Note: the PDK is modified. The flow below ran on IHP SG13G2 with a modified .lib file, in which the cells' delays, pin capacitances and power were randomly rescaled. The results are therefore not those of the original IHP SG13G2. The other PDK files (.lef, .gds, wire RC) are unchanged.

==> src/rtl/shift_seq_ctrl.sv <==
// shift_seq_ctrl: sequencer that serially loads a WIDTH-bit bidirectional shift register.
// Latency: start sampled at edge k -> SHIFT k+1..k+WIDTH, CAPTURE k+WIDTH+1, done in cycle k+WIDTH+2.
// Backpressure: start is ignored while busy (no queueing); a start in DONE is accepted back-to-back.
//
// Ports:
//   clk, rst          - rising-edge clock, asynchronous active-high reset
//   start, dir_left   - request a load; direction for it (1 = left/MSB first, 0 = right/LSB first)
//   din               - word to serialise, latched with start
//   sh_q              - current shift register contents
//   sh_en, sh_left,
//   sh_in             - shift enable, direction and serial bit to the datapath
//   busy, done, dout  - busy in SHIFT/CAPTURE, one-cycle done pulse, captured word
//   abort             - only when SHIFT_SEQ_CTRL_ABORT_EN is defined: cancel a running sequence
//
// Optional feature macro: SHIFT_SEQ_CTRL_ABORT_EN

module shift_seq_ctrl #(
  parameter int WIDTH = 4,
  parameter int CNT_W = 3
) (
  input  logic             clk,
  input  logic             rst,
  input  logic             start,
  input  logic             dir_left,
  input  logic [WIDTH-1:0] din,
  input  logic [WIDTH-1:0] sh_q,
`ifdef SHIFT_SEQ_CTRL_ABORT_EN
  input  logic             abort,
`endif
  output logic             sh_en,
  output logic             sh_left,
  output logic             sh_in,
  output logic             busy,
  output logic             done,
  output logic [WIDTH-1:0] dout
);

  typedef enum logic [1:0] {
    IDLE    = 2'd0,
    SHIFT   = 2'd1,
    CAPTURE = 2'd2,
    DONE    = 2'd3
  } state_t;

  localparam logic [CNT_W-1:0] LAST = CNT_W'(WIDTH - 1);

  state_t           state;
  logic [WIDTH-1:0] tx;     // shadow of the word being serialised
  logic [CNT_W-1:0] cnt;    // bits already sent in this sequence
  logic             dir_r;  // latched direction, so dir_left may change mid-sequence

`ifdef SHIFT_SEQ_CTRL_ABORT_EN
  logic abort_hit;
  assign abort_hit = abort && ((state == SHIFT) || (state == CAPTURE));
`endif

  always_ff @(posedge clk or posedge rst) begin
    if (rst) begin
      state <= IDLE;
      tx    <= '0;
      cnt   <= '0;
      dir_r <= 1'b0;
      dout  <= '0;
    end else begin
`ifdef SHIFT_SEQ_CTRL_ABORT_EN
      // Abort drops straight to IDLE; dout keeps the last completed capture.
      if (abort_hit) begin
        state <= IDLE;
      end else
`endif
      begin
        case (state)
          IDLE, DONE: begin
            if (start) begin
              tx    <= din;
              dir_r <= dir_left;
              cnt   <= '0;
              state <= SHIFT;
            end else begin
              state <= IDLE;
            end
          end
          SHIFT: begin
            // Move the next bit to the end that sh_in reads from.
            tx  <= dir_r ? (tx << 1) : (tx >> 1);
            // Counter saturates at LAST: the sequence leaves SHIFT on that edge.
            if (cnt == LAST) begin
              state <= CAPTURE;
            end else begin
              cnt <= cnt + CNT_W'(1);
            end
          end
          CAPTURE: begin
            // Last shift landed on the previous edge, so sh_q is final here.
            dout  <= sh_q;
            state <= DONE;
          end
          default: state <= IDLE;
        endcase
      end
    end
  end

  // Outputs decode the state register and registered shadows only.
  assign sh_en   = (state == SHIFT);
  assign sh_left = dir_r;
  assign sh_in   = (state == SHIFT) ? (dir_r ? tx[WIDTH-1] : tx[0]) : 1'b0;
  assign busy    = (state == SHIFT) || (state == CAPTURE);
  assign done    = (state == DONE);

endmodule

==> config.mk <==
export PLATFORM = ihp-sg13g2
export DESIGN_NAME = shift_seq_ctrl
export DESIGN_NICKNAME = d
export VERILOG_FILES = /design/src/rtl/shift_seq_ctrl.sv
export SDC_FILE = /design/constraint.sdc
export NUM_CORES = 1
export LEC_CHECK = 0
export BUFFER_PORTS_ARGS = -buffer_cell sg13g2_buf_4
export CAP_MARGIN = 20
export CORE_AREA = 18 18 81 84
export DETAILED_ROUTE_END_ITERATION = 10
export DIE_AREA = 0 0 99 102
export GPL_TIMING_DRIVEN = 0
export LIB_FILES = /design/modified/sg13g2_stdcell_typ_1p20V_25C.lib
export SYNTH_ARGS = -nofsm -noshare
export SYNTH_HDL_FRONTEND = slang
export SYNTH_SLANG_ARGS = --single-unit
export TNS_END_PERCENT = 50
==> constraint.sdc <==
create_clock -name clk -period 1.05 [get_ports clk]
set_input_delay 0.1575 -clock clk [delete_from_list [all_inputs] [get_ports clk]]
set_output_delay 0.1575 -clock clk [all_outputs]
set_load 0.05 [all_outputs]
==> ihp-sg13g2_excerpts/config.mk <==
# Some lines of ihp-sg13g2/config.mk
# The design's config.mk overrides what is set with ?=.
export DONT_USE_CELLS += \
sg13g2_lgcp_1 \
sg13g2_sighold \
sg13g2_slgcp_1 \
sg13g2_dfrbp_2
export CORE_MARGIN ?= 17.5
export PLACE_DENSITY ?= 0.65
export MIN_ROUTING_LAYER    ?= Metal2
export MAX_ROUTING_LAYER    ?= Metal5
==> ihp-sg13g2_excerpts/tech.lef <==
# Some lines of ihp-sg13g2/lef/sg13g2_tech.lef
LAYER Metal1
  TYPE ROUTING ;
  DIRECTION HORIZONTAL ;
  PITCH 0.42 ;
  WIDTH 0.16 ;
END Metal1
LAYER Metal2
  TYPE ROUTING ;
  DIRECTION VERTICAL ;
  PITCH 0.48 ;
  WIDTH 0.20 ;
END Metal2
LAYER Metal3
  TYPE ROUTING ;
  DIRECTION HORIZONTAL ;
  PITCH 0.42 ;
  WIDTH 0.20 ;
END Metal3
LAYER Metal4
  TYPE ROUTING ;
  DIRECTION VERTICAL ;
  PITCH 0.48 ;
  WIDTH 0.20 ;
END Metal4
LAYER Metal5
  TYPE ROUTING ;
  DIRECTION HORIZONTAL ;
  PITCH 0.42 ;
  WIDTH 0.20 ;
END Metal5
# Some lines of ihp-sg13g2/lef/sg13g2_stdcell.lef
SITE CoreSite
  CLASS CORE ;
  SIZE 0.48 BY 3.78 ;
END CoreSite
==> ihp-sg13g2_excerpts/setRC.tcl <==
# Some lines of ihp-sg13g2/setRC.tcl
# kohm/um and pF/um, for estimates until the routed wires are extracted.
set_layer_rc -layer Metal2 -resistance 2.53519E-03 -capacitance 1.69121E-04
set_layer_rc -layer Metal3 -resistance 1.54329E-03 -capacitance 1.82832E-04
set_layer_rc -layer Metal4 -resistance 6.31424E-04 -capacitance 1.66454E-04
set_layer_rc -layer Metal5 -resistance 6.84051E-04 -capacitance 8.57431E-05
set_wire_rc -signal -resistance 2.07259E-03 -capacitance 1.73072E-04
set_wire_rc -clock -resistance 2.48603E-03 -capacitance 1.44812E-04
==> ihp-sg13g2_excerpts/modified/cells.lib <==
/* modified .lib (not the original values) */
/* Excerpt of the modified library that the flow read. It holds, for a selection of cell families,
   the type with the most total area after synthesis of run 1. It also covers part of the worst
   setup path after layout of run 1. Some of that path's arcs have their delay table, with only the
   index points near the path's slews and loads. The other tables are samples, cut to their first
   index points. Everything else is left out. */
/* /design/modified/sg13g2_stdcell_typ_1p20V_25C.lib (modified) */
library (sg13g2_stdcell_typ_1p20V_25C) {
  delay_model : table_lookup;
  capacitive_load_unit (1,pf);
  leakage_power_unit : "1pW";
  time_unit : "1ns";
  voltage_unit : "1V";
  nom_voltage : 1.2;
  power_lut_template (POWER_7x7ds1) {
    variable_1 : input_transition_time;
    variable_2 : total_output_net_capacitance;
  }
  lu_table_template (TIMING_DELAY_7x7ds1) {
    variable_1 : input_net_transition;
    variable_2 : total_output_net_capacitance;
  }
  power_lut_template (passive_POWER_7x1ds1) {
    variable_1 : input_transition_time;
  }
  cell (sg13g2_a21oi_1) {
    area : 9.072;
    cell_leakage_power : 81.2787;
    pin (Y) {
      direction : "output";
      function : "!((A1*A2)+B1)";
      timing () {
        related_pin : "A1";
        timing_sense : negative_unate;
        timing_type : combinational;
        cell_rise (TIMING_DELAY_7x7ds1) {
          index_1 ("0.0186, 0.0966, 0.174");
          index_2 ("0.001, 0.0234, 0.039");
          values ( \
            "0.0586378, 0.223379, 0.33592", \
            "0.0908097, 0.263952, 0.377024", \
            "0.108421, 0.298065, 0.412575" \
          );
        }
      }
      internal_power () {
        related_pin : "B1";
        rise_power (POWER_7x7ds1) {
          index_1 ("0.0186, 0.0966, 0.174");
          index_2 ("0.001, 0.0234");
          values ( \
            "0.0019843, 0.00238021", \
            "0.00193171, 0.00216001", \
            "0.00206797, 0.00209228" \
          );
        }
      }
    }
    pin (A1) {
      direction : "input";
      capacitance : 0.00370712;
    }
    pin (A2) {
      direction : "input";
      capacitance : 0.00375087;
    }
    pin (B1) {
      direction : "input";
      capacitance : 0.0035403;
    }
  }
  cell (sg13g2_and2_1) {
    area : 9.072;
    cell_leakage_power : 166.508;
    pin (X) {
      direction : "output";
      function : "(A*B)";
      timing () {
        related_pin : "A";
        timing_sense : positive_unate;
        timing_type : combinational;
        cell_rise (TIMING_DELAY_7x7ds1) {
          index_1 ("0.0186, 0.0966");
          index_2 ("0.001, 0.0234");
          values ( \
            "0.0590048, 0.120223", \
            "0.0876536, 0.149738" \
          );
        }
      }
    }
    pin (A) {
      direction : "input";
      capacitance : 0.00322905;
    }
    pin (B) {
      direction : "input";
      capacitance : 0.00322087;
    }
  }
  cell (sg13g2_buf_1) {
    area : 7.2576;
    pin (X) {
      direction : "output";
      function : "A";
      timing () {
        related_pin : "A";
        timing_sense : positive_unate;
        timing_type : combinational;
        cell_fall (TIMING_DELAY_7x7ds1) {
          index_1 ("0.0966, 0.174");
          index_2 ("0.001, 0.0234, 0.039");
          values ( \
            "0.110271, 0.183355, 0.22844", \
            "0.135993, 0.210869, 0.256093" \
          );
        }
      }
    }
    pin (A) {
      direction : "input";
      capacitance : 0.00235393;
    }
  }
  cell (sg13g2_buf_4) {
    area : 14.5152;
    cell_leakage_power : 458.801;
    pin (X) {
      direction : "output";
      function : "A";
    }
    pin (A) {
      direction : "input";
      capacitance : 0.00385024;
    }
  }
  cell (sg13g2_buf_8) {
    area : 23.5872;
    pin (X) {
      direction : "output";
      function : "A";
      timing () {
        related_pin : "A";
        timing_sense : positive_unate;
        timing_type : combinational;
        cell_rise (TIMING_DELAY_7x7ds1) {
          index_1 ("0.0186, 0.0966");
          index_2 ("0.001, 0.1872");
          values ( \
            "0.0720728, 0.166037", \
            "0.120845, 0.216327" \
          );
        }
        cell_fall (TIMING_DELAY_7x7ds1) {
          index_1 ("0.0186, 0.0966");
          index_2 ("0.001, 0.1872");
          values ( \
            "0.0813226, 0.165873", \
            "0.129255, 0.215367" \
          );
        }
      }
    }
    pin (A) {
      direction : "input";
      capacitance : 0.00890841;
    }
  }
  cell (sg13g2_dfrbpq_1) {
    area : 48.9888;
    cell_leakage_power : 479.885;
    pin (Q) {
      direction : "output";
      function : "IQ";
    }
    pin (CLK) {
      direction : "input";
      capacitance : 0.00252041;
      internal_power () {
        rise_power (passive_POWER_7x1ds1) {
          index_1 ("0.0186, 0.0966");
          values ( \
            "0.00773276, 0.00746235" \
          );
        }
      }
    }
    pin (D) {
      direction : "input";
      capacitance : 0.00129185;
    }
    pin (RESET_B) {
      direction : "input";
      capacitance : 0.00462886;
    }
    ff (IQ,IQN) {
      clear : "RESET_B'";
      clocked_on : "CLK";
      next_state : "D";
    }
  }
  cell (sg13g2_dfrbpq_2) {
    area : 50.8032;
    pin (Q) {
      direction : "output";
      function : "IQ";
      timing () {
        related_pin : "CLK";
        timing_sense : non_unate;
        timing_type : rising_edge;
        cell_fall (TIMING_DELAY_7x7ds1) {
          index_1 ("0.0186, 0.0966");
          index_2 ("0.001, 0.0468");
          values ( \
            "0.241854, 0.332295", \
            "0.296341, 0.386677" \
          );
        }
      }
    }
    pin (CLK) {
      direction : "input";
      capacitance : 0.00252894;
    }
    pin (D) {
      direction : "input";
      capacitance : 0.00129518;
    }
    pin (RESET_B) {
      direction : "input";
      capacitance : 0.00466896;
    }
    ff (IQ,IQN) {
      clear : "RESET_B'";
      clocked_on : "CLK";
      next_state : "D";
    }
  }
  cell (sg13g2_inv_1) {
    area : 5.4432;
    cell_leakage_power : 52.9227;
    pin (Y) {
      direction : "output";
      function : "!(A)";
      timing () {
        related_pin : "A";
        timing_sense : negative_unate;
        timing_type : combinational;
        cell_rise (TIMING_DELAY_7x7ds1) {
          index_1 ("0.0186, 0.0966, 0.174");
          index_2 ("0.001, 0.0234, 0.039");
          values ( \
            "0.0201534, 0.083199, 0.125574", \
            "0.0390367, 0.124831, 0.168895", \
            "0.0484701, 0.157809, 0.207012" \
          );
        }
      }
    }
    pin (A) {
      direction : "input";
      capacitance : 0.00355564;
    }
  }
  cell (sg13g2_mux2_1) {
    area : 18.144;
    cell_leakage_power : 270.973;
    pin (X) {
      direction : "output";
      function : "(!S*A0)+(S*A1)";
      timing () {
        related_pin : "A0";
        timing_sense : positive_unate;
        timing_type : combinational;
        cell_rise (TIMING_DELAY_7x7ds1) {
          index_1 ("0.0186, 0.0966");
          index_2 ("0.001, 0.0234");
          values ( \
            "0.0902045, 0.170837", \
            "0.130753, 0.211765" \
          );
        }
      }
      internal_power () {
        related_pin : "S";
        rise_power (POWER_7x7ds1) {
          index_1 ("0.0186, 0.0966");
          index_2 ("0.001, 0.0234, 0.039");
          values ( \
            "0.00916754, 0.00955194, 0.00957972", \
            "0.00907528, 0.0094402, 0.00949918" \
          );
        }
      }
    }
    pin (A0) {
      direction : "input";
      capacitance : 0.00278055;
    }
    pin (A1) {
      direction : "input";
      capacitance : 0.00288461;
    }
    pin (S) {
      direction : "input";
      capacitance : 0.00505031;
    }
  }
  cell (sg13g2_nand2_2) {
    area : 10.8864;
    pin (Y) {
      direction : "output";
      function : "!(A*B)";
      timing () {
        related_pin : "A";
        timing_sense : negative_unate;
        timing_type : combinational;
        cell_rise (TIMING_DELAY_7x7ds1) {
          index_1 ("0.0186, 0.0966");
          index_2 ("0.001, 0.0468");
          values ( \
            "0.0184003, 0.0780238", \
            "0.0350747, 0.116417" \
          );
        }
      }
    }
    pin (A) {
      direction : "input";
      capacitance : 0.00525612;
    }
    pin (B) {
      direction : "input";
      capacitance : 0.00537034;
    }
  }
  cell (sg13g2_nand2b_1) {
    area : 9.072;
    cell_leakage_power : 93.8911;
    pin (Y) {
      direction : "output";
      function : "!(!A_N*B)";
    }
    pin (A_N) {
      direction : "input";
      capacitance : 0.00210765;
    }
    pin (B) {
      direction : "input";
      capacitance : 0.00284385;
    }
  }
  cell (sg13g2_nand2b_2) {
    area : 14.5152;
    pin (Y) {
      direction : "output";
      function : "!(!A_N*B)";
      timing () {
        related_pin : "A_N";
        timing_sense : positive_unate;
        timing_type : combinational;
        cell_fall (TIMING_DELAY_7x7ds1) {
          index_1 ("0.0186, 0.0966, 0.174");
          index_2 ("0.001, 0.0468");
          values ( \
            "0.0757922, 0.16941", \
            "0.110148, 0.203968", \
            "0.133685, 0.228659" \
          );
        }
      }
    }
    pin (A_N) {
      direction : "input";
      capacitance : 0.0020677;
    }
    pin (B) {
      direction : "input";
      capacitance : 0.00527872;
    }
  }
  cell (sg13g2_nor2b_1) {
    area : 9.072;
    cell_leakage_power : 122.443;
    pin (Y) {
      direction : "output";
      function : "!(A+!B_N)";
      timing () {
        related_pin : "A";
        timing_sense : negative_unate;
        timing_type : combinational;
        cell_rise (TIMING_DELAY_7x7ds1) {
          index_1 ("0.0186, 0.0966, 0.174");
          index_2 ("0.001, 0.0234");
          values ( \
            "0.0317898, 0.151279", \
            "0.0524287, 0.183024", \
            "0.0635547, 0.213122" \
          );
        }
      }
    }
    pin (A) {
      direction : "input";
      capacitance : 0.00344971;
    }
    pin (B_N) {
      direction : "input";
      capacitance : 0.0026738;
    }
  }
  cell (sg13g2_o21ai_1) {
    area : 9.072;
    cell_leakage_power : 105.111;
    pin (Y) {
      direction : "output";
      function : "!((A1+A2)*B1)";
      timing () {
        related_pin : "A1";
        timing_sense : negative_unate;
        timing_type : combinational;
        cell_rise (TIMING_DELAY_7x7ds1) {
          index_1 ("0.0186, 0.0966, 0.174");
          index_2 ("0.001, 0.0234");
          values ( \
            "0.078873, 0.26388", \
            "0.112511, 0.302118", \
            "0.134383, 0.334843" \
          );
        }
      }
    }
    pin (A1) {
      direction : "input";
      capacitance : 0.00380985;
    }
    pin (A2) {
      direction : "input";
      capacitance : 0.00377488;
    }
    pin (B1) {
      direction : "input";
      capacitance : 0.00362688;
    }
  }
  cell (sg13g2_or2_2) {
    area : 10.8864;
    cell_leakage_power : 179.887;
    pin (X) {
      direction : "output";
      function : "(A+B)";
      timing () {
        related_pin : "A";
        timing_sense : positive_unate;
        timing_type : combinational;
        cell_rise (TIMING_DELAY_7x7ds1) {
          index_1 ("0.0186, 0.0966");
          index_2 ("0.001, 0.0468, 0.078");
          values ( \
            "0.0878822, 0.182407, 0.24003", \
            "0.142721, 0.23826, 0.295861" \
          );
        }
      }
    }
    pin (A) {
      direction : "input";
      capacitance : 0.00302099;
    }
    pin (B) {
      direction : "input";
      capacitance : 0.00280886;
    }
  }
}
# results with the modified .lib
Word level (Yosys, flattened, before mapping). Cells that the tools add are included.

Flip-flop bits (word level): 14. Logic and storage cells: 31.

Add/subtract/negate cells: 1. Equal/unequal tests: 7. Multiplexer cells: 11. Reduce and logical (&&, ||, !) cells: 7.

Operators with widths (number): $mux 4 (2); $pmux 4 s2 (1); $mux 3 (2); $pmux 2 s3 (1); $pmux 3 s2 (1); $eq 2x2->1 const B (2); $ne 2x2->1 const B (2); $reduce_and 2->1 (2); $add 3x1->3 const B (1); $eq 3x2->1 const B (1); $mux 1 (3); $reduce_and 3->1 (1); $eq 2x1->1 const B (1); $logic_not 2->1 (1); $mux 2 (1); $ne 2x1->1 const B (1); $reduce_bool 2->1 (1); $reduce_or 2->1 (1); $logic_or 1x1->1 (1).

Depth between registers and ports, before layout. Gate-level depths: netlist of run 1.

Depth in word-level cells: 4. Gate-level depth with buffers: 5. Mapped depth without buffers: 4.

Worst setup path after synthesis of run 1. Ideal clock, no wire load.

Path type: reg2out. From: reg dir_r (netlist: sh_left). To: out sh_in. Arrival: 1184 ps. Data required time: 892 ps. Path slack: -292 ps. Stages on the path, launching flop included: 4. Buffers on the path: 1. Path through: dfrbpq_1 > buf_4 > nand2_1 > a21oi_1.

Longest elaborated chain between the ends: 2.

Ends and longest elaborated chain: from (decl) (RTL line 50) `logic dir_r;`; from (signal assigned) (RTL line 76) `dir_r <= dir_left;`; $mux 1 (2 in series) (RTL line 107) `assign sh_in = (state == SHIFT) ? (dir_r ? tx[WIDTH-1] : tx[0]) : 1'b0;`; to (decl) (RTL line 32) `output logic sh_in,`.

Every way passes these cells.

Worst setup path in the final report of run 1.
From: reg state[1]. To: out busy.

Longest elaborated chain between the ends: 2.

Ends and longest elaborated chain: from (decl) (RTL line 47) `state_t state;`; from (signal assigned) (RTL line 59) `state <= IDLE;`; from (signal assigned) (RTL line 78) `state <= SHIFT;`; from (signal assigned) (RTL line 80) `state <= IDLE;`; $eq 2x1->1 or $eq 2x2->1 (tied branches) (RTL line 108) `assign busy = (state == SHIFT) || (state == CAPTURE);`; $logic_or 1x1->1 (*) (RTL line 108); to (decl) (RTL line 33) `output logic busy,`.

Every way passes the cells marked *; elsewhere a longest branch is shown, timed or not.

Use of the excerpt's cells after synthesis of run 1.
Cells by type: dfrbpq_1 (number 14, area of all instances 685.8 um2); mux2_1 (number 7, area of all instances 127.0 um2); a21oi_1 (number 11, area of all instances 99.8 um2); nand2b_1 (number 6, area of all instances 54.4 um2); buf_4 (number 3, area of all instances 43.5 um2); inv_1 (number 8, area of all instances 43.5 um2); nor2b_1 (number 4, area of all instances 36.3 um2); o21ai_1 (number 4, area of all instances 36.3 um2); buf_8 (number 1, area of all instances 23.6 um2); and2_1 (number 2, area of all instances 18.1 um2); nand2b_2 (number 1, area of all instances 14.5 um2); or2_2 (number 1, area of all instances 10.9 um2); types not in the excerpt (9) (number 21, area of all instances 223.2 um2); total (number 83, area of all instances 1417.0 um2).

Slew, load and delay along the final worst setup path of run 1. Extracted parasitics: loads include the wires, and delays are computed at the effective capacitance, not at the whole load.

Path type: reg2out. Clock arrival at the launching flip-flop: 0.2243 ns.

Arc by arc: dfrbpq_2 (arc CLK -> Q, edge in and out rise -> fall, wire delay to the input 0.0000 ns, input slew 0.0930 ns, output load 0.0136 pF, arc delay 0.3186 ns, arrival at the output 0.5429 ns); buf_8 (arc A -> X, edge in and out fall -> fall, wire delay to the input 0.0001 ns, input slew 0.0493 ns, output load 0.0152 pF, arc delay 0.1066 ns, arrival at the output 0.6496 ns); nand2b_2 (arc A_N -> Y, edge in and out fall -> fall, wire delay to the input 0.0002 ns, input slew 0.0286 ns, output load 0.0313 pF, arc delay 0.1420 ns, arrival at the output 0.7919 ns); buf_1 (arc A -> X, edge in and out fall -> fall, wire delay to the input 0.0004 ns, input slew 0.0978 ns, output load 0.0072 pF, arc delay 0.1309 ns, arrival at the output 0.9232 ns); nand2_2 (arc A -> Y, edge in and out fall -> rise, wire delay to the input 0.0000 ns, input slew 0.0432 ns, output load 0.0117 pF, arc delay 0.0391 ns, arrival at the output 0.9623 ns); buf_8 (arc A -> X, edge in and out rise -> rise, wire delay to the input 0.0001 ns, input slew 0.0379 ns, output load 0.0523 pF, arc delay 0.1098 ns, arrival at the output 1.0723 ns).

Arrival: 1.0729 ns. Data required time: 0.8925 ns. Path slack: -0.1804 ns.

# results with the modified .lib
==> impl_metrics.csv, run 1 <==
group,metric,value,unit
status,outcome,"complete, but fails checks",
status,violations,"negative setup slack",
grt,grt_pass1_vias,668,
clock_tree,cts_tree,"built",
pwr,leakagePower,167,nW
clock_tree,clockBufferDepth,2,
timing,tns,-0.933,ns
critical_path,critPathArrivalTime,1.07,ns
drt,drc_errors,0,
clock_tree,hold_buffers,0,
layout,stdcell_count,120,
critical_path,cp_slowest_stage_delay,0.32,ns
placed_design,io_buffer_count,20,
pwr,peakVddDrop,9000,µV
clock_tree,clk_latency,0.24,ns
synth,synth_top_cell_area_share,0.484,
drt,drtIter0Drc,29,
timing,fanout_violations,0,
die,dieArea,10100,µm²
die,taps,0,
grt,grt_use_total,0.0394,
timing,post-route-period-util,1.17,
critical_path,cpMostUsedCell,"buf_8",
synth,yosysUniqueCellTypes,21,
critical_path,path_max_fanout,4,
synth,ys_ff_latch,14,
die,chipWidth,99,µm
die,start_util,0.353,
placed_design,place.gp.congestion,0.470,
timing,setup_violations,11,
clock_tree,cts_buffers,3,
synth,ys_top_cells_by_area,"dfrbpq_1 (48%), mux2_1 (9.0%), a21oi_1 (7.0%)",
synth,synth_area,1420,µm²
timing,clock.fmax,813,MHz
min_path,min_path_type,"in -> reg",
pwr,p_per_area,1300,nW/µm²
layout,fillers,222,
timing,hold_violations,0,
drt,ant_nets,0,
placed_design,postPlaceCellArea,1750,µm²
timing,rsz0062_at_grt,"true",
critical_path,cp.buffers_inverters,3,
critical_path,worstSetupPathType,"reg -> out",
synth,synth_top_cell_by_area,"dfrbpq_1",
timing,max-slew-margin-rel,0.893,
die,design.core.area,4010,µm²
synth,ys.warnings.count,1,
timing,slew_viol_final,0,
critical_path,required,0.89,ns
critical_path,end_kind,"output pin",
synth,syn_nets,95,
placed_design,pre_cts_ws,-0.259,ns
drt,viasPerCell,5.52,
grt,grt-ovfl-total,0,
critical_path,cp_top_family,"buffers and inverters",
drt,routedWlPerCell,22.3,µm
layout,areaGrowthSynthToFinish,39.6,%
synth,yosysSeqAreaShare,0.484,
synth,avgSynthCellArea,17.1,µm²
timing,final.min_clock_period,1.23,ns
critical_path,start_kind,"flip-flop",
die,rows,17,
grt,grt_max_degree,9,
clock_tree,numClockSinks,14,
timing,worst_slack,-0.180,ns
die,fp.dieH,102,µm
grt,antenna_found_initial,0,
placed_design,dp_cells,108,
clock_tree,cts.htree.levels,1,
synth,syn_inst,83,
timing,fin_worst_skew,0.0116,ns
timing,whs,0.155,ns
placed_design,place_hpwl,2000,µm
layout,fin_area,1980,µm²
clock_tree,path_clk_slew,0.09,ns
layout,drive_gt1_frac,0.392,
drt,wirelength,2680,µm
timing,worst_pin_slew,0.268,ns
drt,route.vias.total,662,
clock_tree,cts_root_buf,"buf_2",
die,pin_count,21,
run,cap_violations,0,
critical_path,worstPathCellList,"buf_8 > nand2b_2 > buf_1 > nand2_2 > buf_8",
layout,diodes,0,
layout,nets,133,
grt,grt_pass1_wl,4420,µm
critical_path,cp_slowest_cell,"dfrbpq_2",
drt,first_pass_iters,4,
[through the flow]
| step | total power, mW | utilization |
|---|---|---|
| detailed placement | 2.12 | 0.437 |
| floorplan | 1.75 | - |
| CTS | 2.53 | 0.483 |
| global placement | 2.08 | 0.428 |
| finish | 2.58 | 0.493 |
| global route | 2.73 | 0.493 |
[layer usage]
layer	global-route usage	vias up	wire (µm)
Metal1	-	365	-
Metal2	0.0931	286	1430
Metal3	0.0669	9	1230
Metal4	0	2	17
Metal5	0	-	4
[layout by cell type (no fill, tap or decap), drive strengths merged]
| master | n |
|---|---|
| a21o | 1 |
| dfrbpq | 14 |
| nand4 | 1 |
| a221oi | 3 |
| nor3 | 1 |
| o21ai | 4 |
| nor2b | 4 |
| nand2b | 7 |
| inv | 9 |
| a21oi | 11 |
| and2 | 2 |
| nand3 | 4 |
| buf | 41 |
| mux2 | 9 |
| or2 | 2 |
| nand2 | 7 |
[power breakdown]
| part | total [mW] | internal, mW | switching (mW) |
|---|---|---|---|
| clock | 0.169 | 0.0625 | 0.106 |
| sequential | 0.873 | 0.741 | 0.132 |
| combinational | 1.54 | 0.771 | 0.765 |
[layout make-up]
cell class                      instances  area, µm²  share of cell area
Sequential cell                        14        691               0.350
Clock buffer                            4       34.5              0.0174
Buffer                                  1       14.5             0.00734
Multi-Input combinational cell         56        633               0.320
Timing Repair Buffer                   36        546               0.276
Inverter                                9       58.1              0.0294
[logic make-up after synthesis]
kind of cell,synth area share
muxes,0.118
and+or+nand+nor,0.177
DFF,0.484
AOI/OAI and AO/OA,0.136
buffers and inverters,0.0858
[Yosys cell counts]
cell type	count
nand2b_2	1
dfrbpq_1	14
a21o_1	1
nor2b_1	4
buf_8	1
nor3_1	1
inv_4	1
mux2_2	2
nand4_1	1
inv_1	8
buf_4	3
or2_2	1
a21oi_1	11
nand3_1	4
and2_1	2
nand2_1	7
mux2_1	7
o21ai_1	4
nand2b_1	6
a221oi_1	3
or2_1	1
[worst register-to-register path: cells and delay by family (launching register included)]
family	cells	stage delay (ns)
AOI/OAI and AO/OA	1	0.13
muxes	1	0.19
and+or+nand+nor	1	0.10
buffers and inverters	2	0.25
DFF	1	0.34
[sequential cells by signal, indices dropped and copies added (netlist names)]
| register | cells |
|---|---|
| sh_left | 1 |
| cnt | 3 |
| state | 2 |
| dout | 4 |
| tx | 4 |
[final timing paths]
path	slack (ns)	depth (start not counted)	end	startpoint
worst max-delay path	-0.18	5	busy	state[1]
worst min-delay path	0.15	2	sh_left	dir_left
worst max register to register	-0.11	5	tx[0]	state[0]
worst min register to register	0.45	2	cnt[2]	cnt[2]
max in group asynchronous	0.20	4	dout[0]	rst
min in group asynchronous	0.46	3	tx[3]	rst
[repair_timing]
item,in CTS,in global routing
setup buffers,11,0
endpoints found under the hold margin,0,0
setup endpoints to repair,14,19
gates resized for setup,19,10
pin swaps,5,1
No activity file was read; power rests on OpenSTA's default activity.
==> run 2: changes to the inputs <==
ABC_AREA = 1   (was unset)
# results with the modified .lib
==> impl_metrics.csv, run 2 <==
group,metric,value,unit
status,outcome,"complete, but fails checks",
status,violations,"negative setup slack",
layout,fillers,253,
timing,fin_worst_skew,0.00891,ns
drt,wl_metal3,1010,µm
critical_path,worstSetupEndpoint,"tx[3]",
drt,metal2_length,1530,µm
critical_path,worstPathCellList,"buf_1 > nor2_2 > buf_1 > buf_8 > nand3_1 > nand2_1 > nand2_1 > nand2_1",
critical_path,reg2reg_from,"state[1]",
grt,antenna_found_initial,0,
critical_path,end_kind,"flip-flop",
placed_design,place_hpwl,1900,µm
critical_path,cp.buffers_inverters,3,
critical_path,cp_top_family,"buffers and inverters",
critical_path,cp_slowest_cell,"dfrbpq_2",
layout,drive_gt1_frac,0.366,
synth,avgSynthCellArea,14.3,µm²
pwr,internal_power,1.36,mW
timing,setup_violations,11,
grt,grt-ovfl-total,0,
drt,viasPerCell,5.18,
die,taps,0,
clock_tree,clockBufferDepth,2,
pwr,netSwitchingPower,1.02,mW
grt,grt_max_degree,9,
layout,final_cell_mix,"nand2_1 (34), buf_4 (17), nand3_1 (11), dfrbpq_1 (11)",
clock_tree,cts_buffers,3,
die,start_util,0.338,
critical_path,worstSetupPathType,"reg -> reg",
synth,syn_nets,107,
critical_path,path_max_fanout,5,
timing,worst_slack,-0.111,ns
clock_tree,hold_buffers,0,
synth,synth_area,1360,µm²
placed_design,place.gp.congestion,0.466,
synth,synth_top_cells_by_count,"nand2_1 (34), dfrbpq_1 (14), nand3_1 (11)",
pwr,leakagePower,166,nW
synth,ys_top_cells_by_area,"dfrbpq_1 (51%), nand2_1 (18%), nand3_1 (7.4%)",
pwr,peakVddDrop,28800,µV
clock_tree,cts.htree.levels,1,
die,dieArea,10100,µm²
timing,tns,-0.957,ns
critical_path,timing.rr.end,"tx[3]",
drt,drtIter0Drc,31,
grt,grt_pass1_wl,4200,µm
drt,route.metal4.wl,92,µm
placed_design,io_buffer_count,20,
clock_tree,path_clk_slew,0.10,ns
die,design.core.area,4010,µm²
layout,multi_input_area,557,µm²
clock_tree,numClockSinks,14,
grt,grt_use_total,0.0389,
drt,ant_nets,0,
clock_tree,cts_tree,"built",
synth,ys_ff_latch,14,
synth,syn_inst,95,
synth,yosysSeqAreaShare,0.506,
min_path,min_path_type,"in -> reg",
layout,reg_top3,"dout x4, tx x4, cnt x3",
clock_tree,cts_root_buf,"buf_2",
drt,drc_errors,0,
drt,first_pass_iters,4,
timing,fanout_violations,0,
run,cap_violations,0,
pwr,p_per_area,1290,nW/µm²
pwr,switching_share,0.428,
clock_tree,clk_latency,0.23,ns
critical_path,cp_slowest_stage_delay,0.33,ns
critical_path,rrSetupSlack,-0.11,ns
drt,route.vias.total,679,
synth,yosysUniqueCellTypes,14,
layout,utilization,0.458,
pwr,power_frac_seq,0.364,
timing,post-route-period-util,1.11,
layout,regArea,691,µm²
critical_path,start_kind,"flip-flop",
critical_path,path_depth,8,
critical_path,critPathLaunch,"state[1]",
die,pin_count,21,
timing,final.min_clock_period,1.16,ns
layout,mostFrequentLayoutCell,"nand2_1",
timing,clock.fmax,862,MHz
timing,slew_viol_final,0,
die,fp.dieH,102,µm
layout,areaGrowthSynthToFinish,35.6,%
synth,synth_most_common_cell,"nand2_1",
synth,synth_top_cell_by_area,"dfrbpq_1",
critical_path,critPathArrivalTime,1.24,ns
synth,synth_top_cell_area_share,0.506,
synth,ys.warnings.count,1,
grt,grt_pass1_vias,671,
layout,diodes,0,
critical_path,reg2reg_depth,8,
pwr,clockPowerShare,0.064,
timing,max-slew-margin-rel,0.895,
drt,wirelength,2630,µm
layout,nets,145,
synth,ys.flop_type,"dfrbpq_1",
timing,worst_pin_slew,0.262,ns
critical_path,cpMostUsedCell,"nand2_1",
critical_path,required,1.13,ns
pwr,combPwrFrac,0.572,
timing,rsz0062_at_grt,"true",
min_path,hold_depth,3,
die,chipWidth,99,µm
die,rows,17,
timing,whs,0.0869,ns
drt,routedWlPerCell,20.1,µm
timing,hold_violations,0,
run 2: power by group through the flow:
stage          logic (mW)  registers [mW]  clock network, mW
6_report             1.36           0.865              0.153
5_1_grt              1.49           0.884              0.178
4_1_cts              1.30           0.862              0.158
3_5_place_dp         1.13           0.871                  0
3_3_place_gp         1.10           0.866                  0
2_1_floorplan       0.643           0.989                  0
run 2: worst min-delay path by stage:
stage                  start       to  slack (ns)
global placement    dir_left  sh_left        0.34
detailed placement  dir_left  sh_left        0.35
global route        dir_left  sh_left        0.06
floorplan           dir_left  sh_left        0.26
CTS                 dir_left  sh_left        0.08
finish              dir_left  sh_left        0.09
run 2: per-stage QoR:
step	instances	power [mW]	setup WS [ns]	area, µm²
after detailed placement	119	2.00	-0.145	1680
after floorplan	95	1.63	0.00400	1360
after global placement	115	1.96	0.0902	1650
after CTS	131	2.32	-0.106	1820
after global routing	131	2.55	-0.218	1840
final	131	2.38	-0.111	1840
run 2: layout make-up:
cell class | count | share of cell area
Sequential cell | 14 | 0.376
Multi-Input combinational cell | 66 | 0.303
Timing Repair Buffer | 35 | 0.263
Inverter | 13 | 0.0434
Clock buffer | 3 | 0.0148
run 2: kinds of logic after synthesis:
kind of cell	synth area share
compound gates	0.0335
buf+inv	0.0910
flops	0.506
simple gates	0.369
run 2: what timing repair did:
| action | 4_1_cts | 5_1_grt |
|---|---|---|
| endpoints found under the setup margin | 14 | 16 |
| hold endpoints to repair | 0 | 0 |
| pin swaps | 3 | 2 |
| resized for setup | 15 | 5 |
| setup buffers | 11 | 1 |
run 2: worst min-delay path, stage by stage:
cell	delay, ns
buf_4	0.07
nand2_2	0.03
nand2_2	0.03
run 2: layer usage:
metal	part of all wire	GRT usage
Metal5	0	0
Metal4	0.035	0
Metal2	0.58	0.107
Metal3	0.38	0.0543
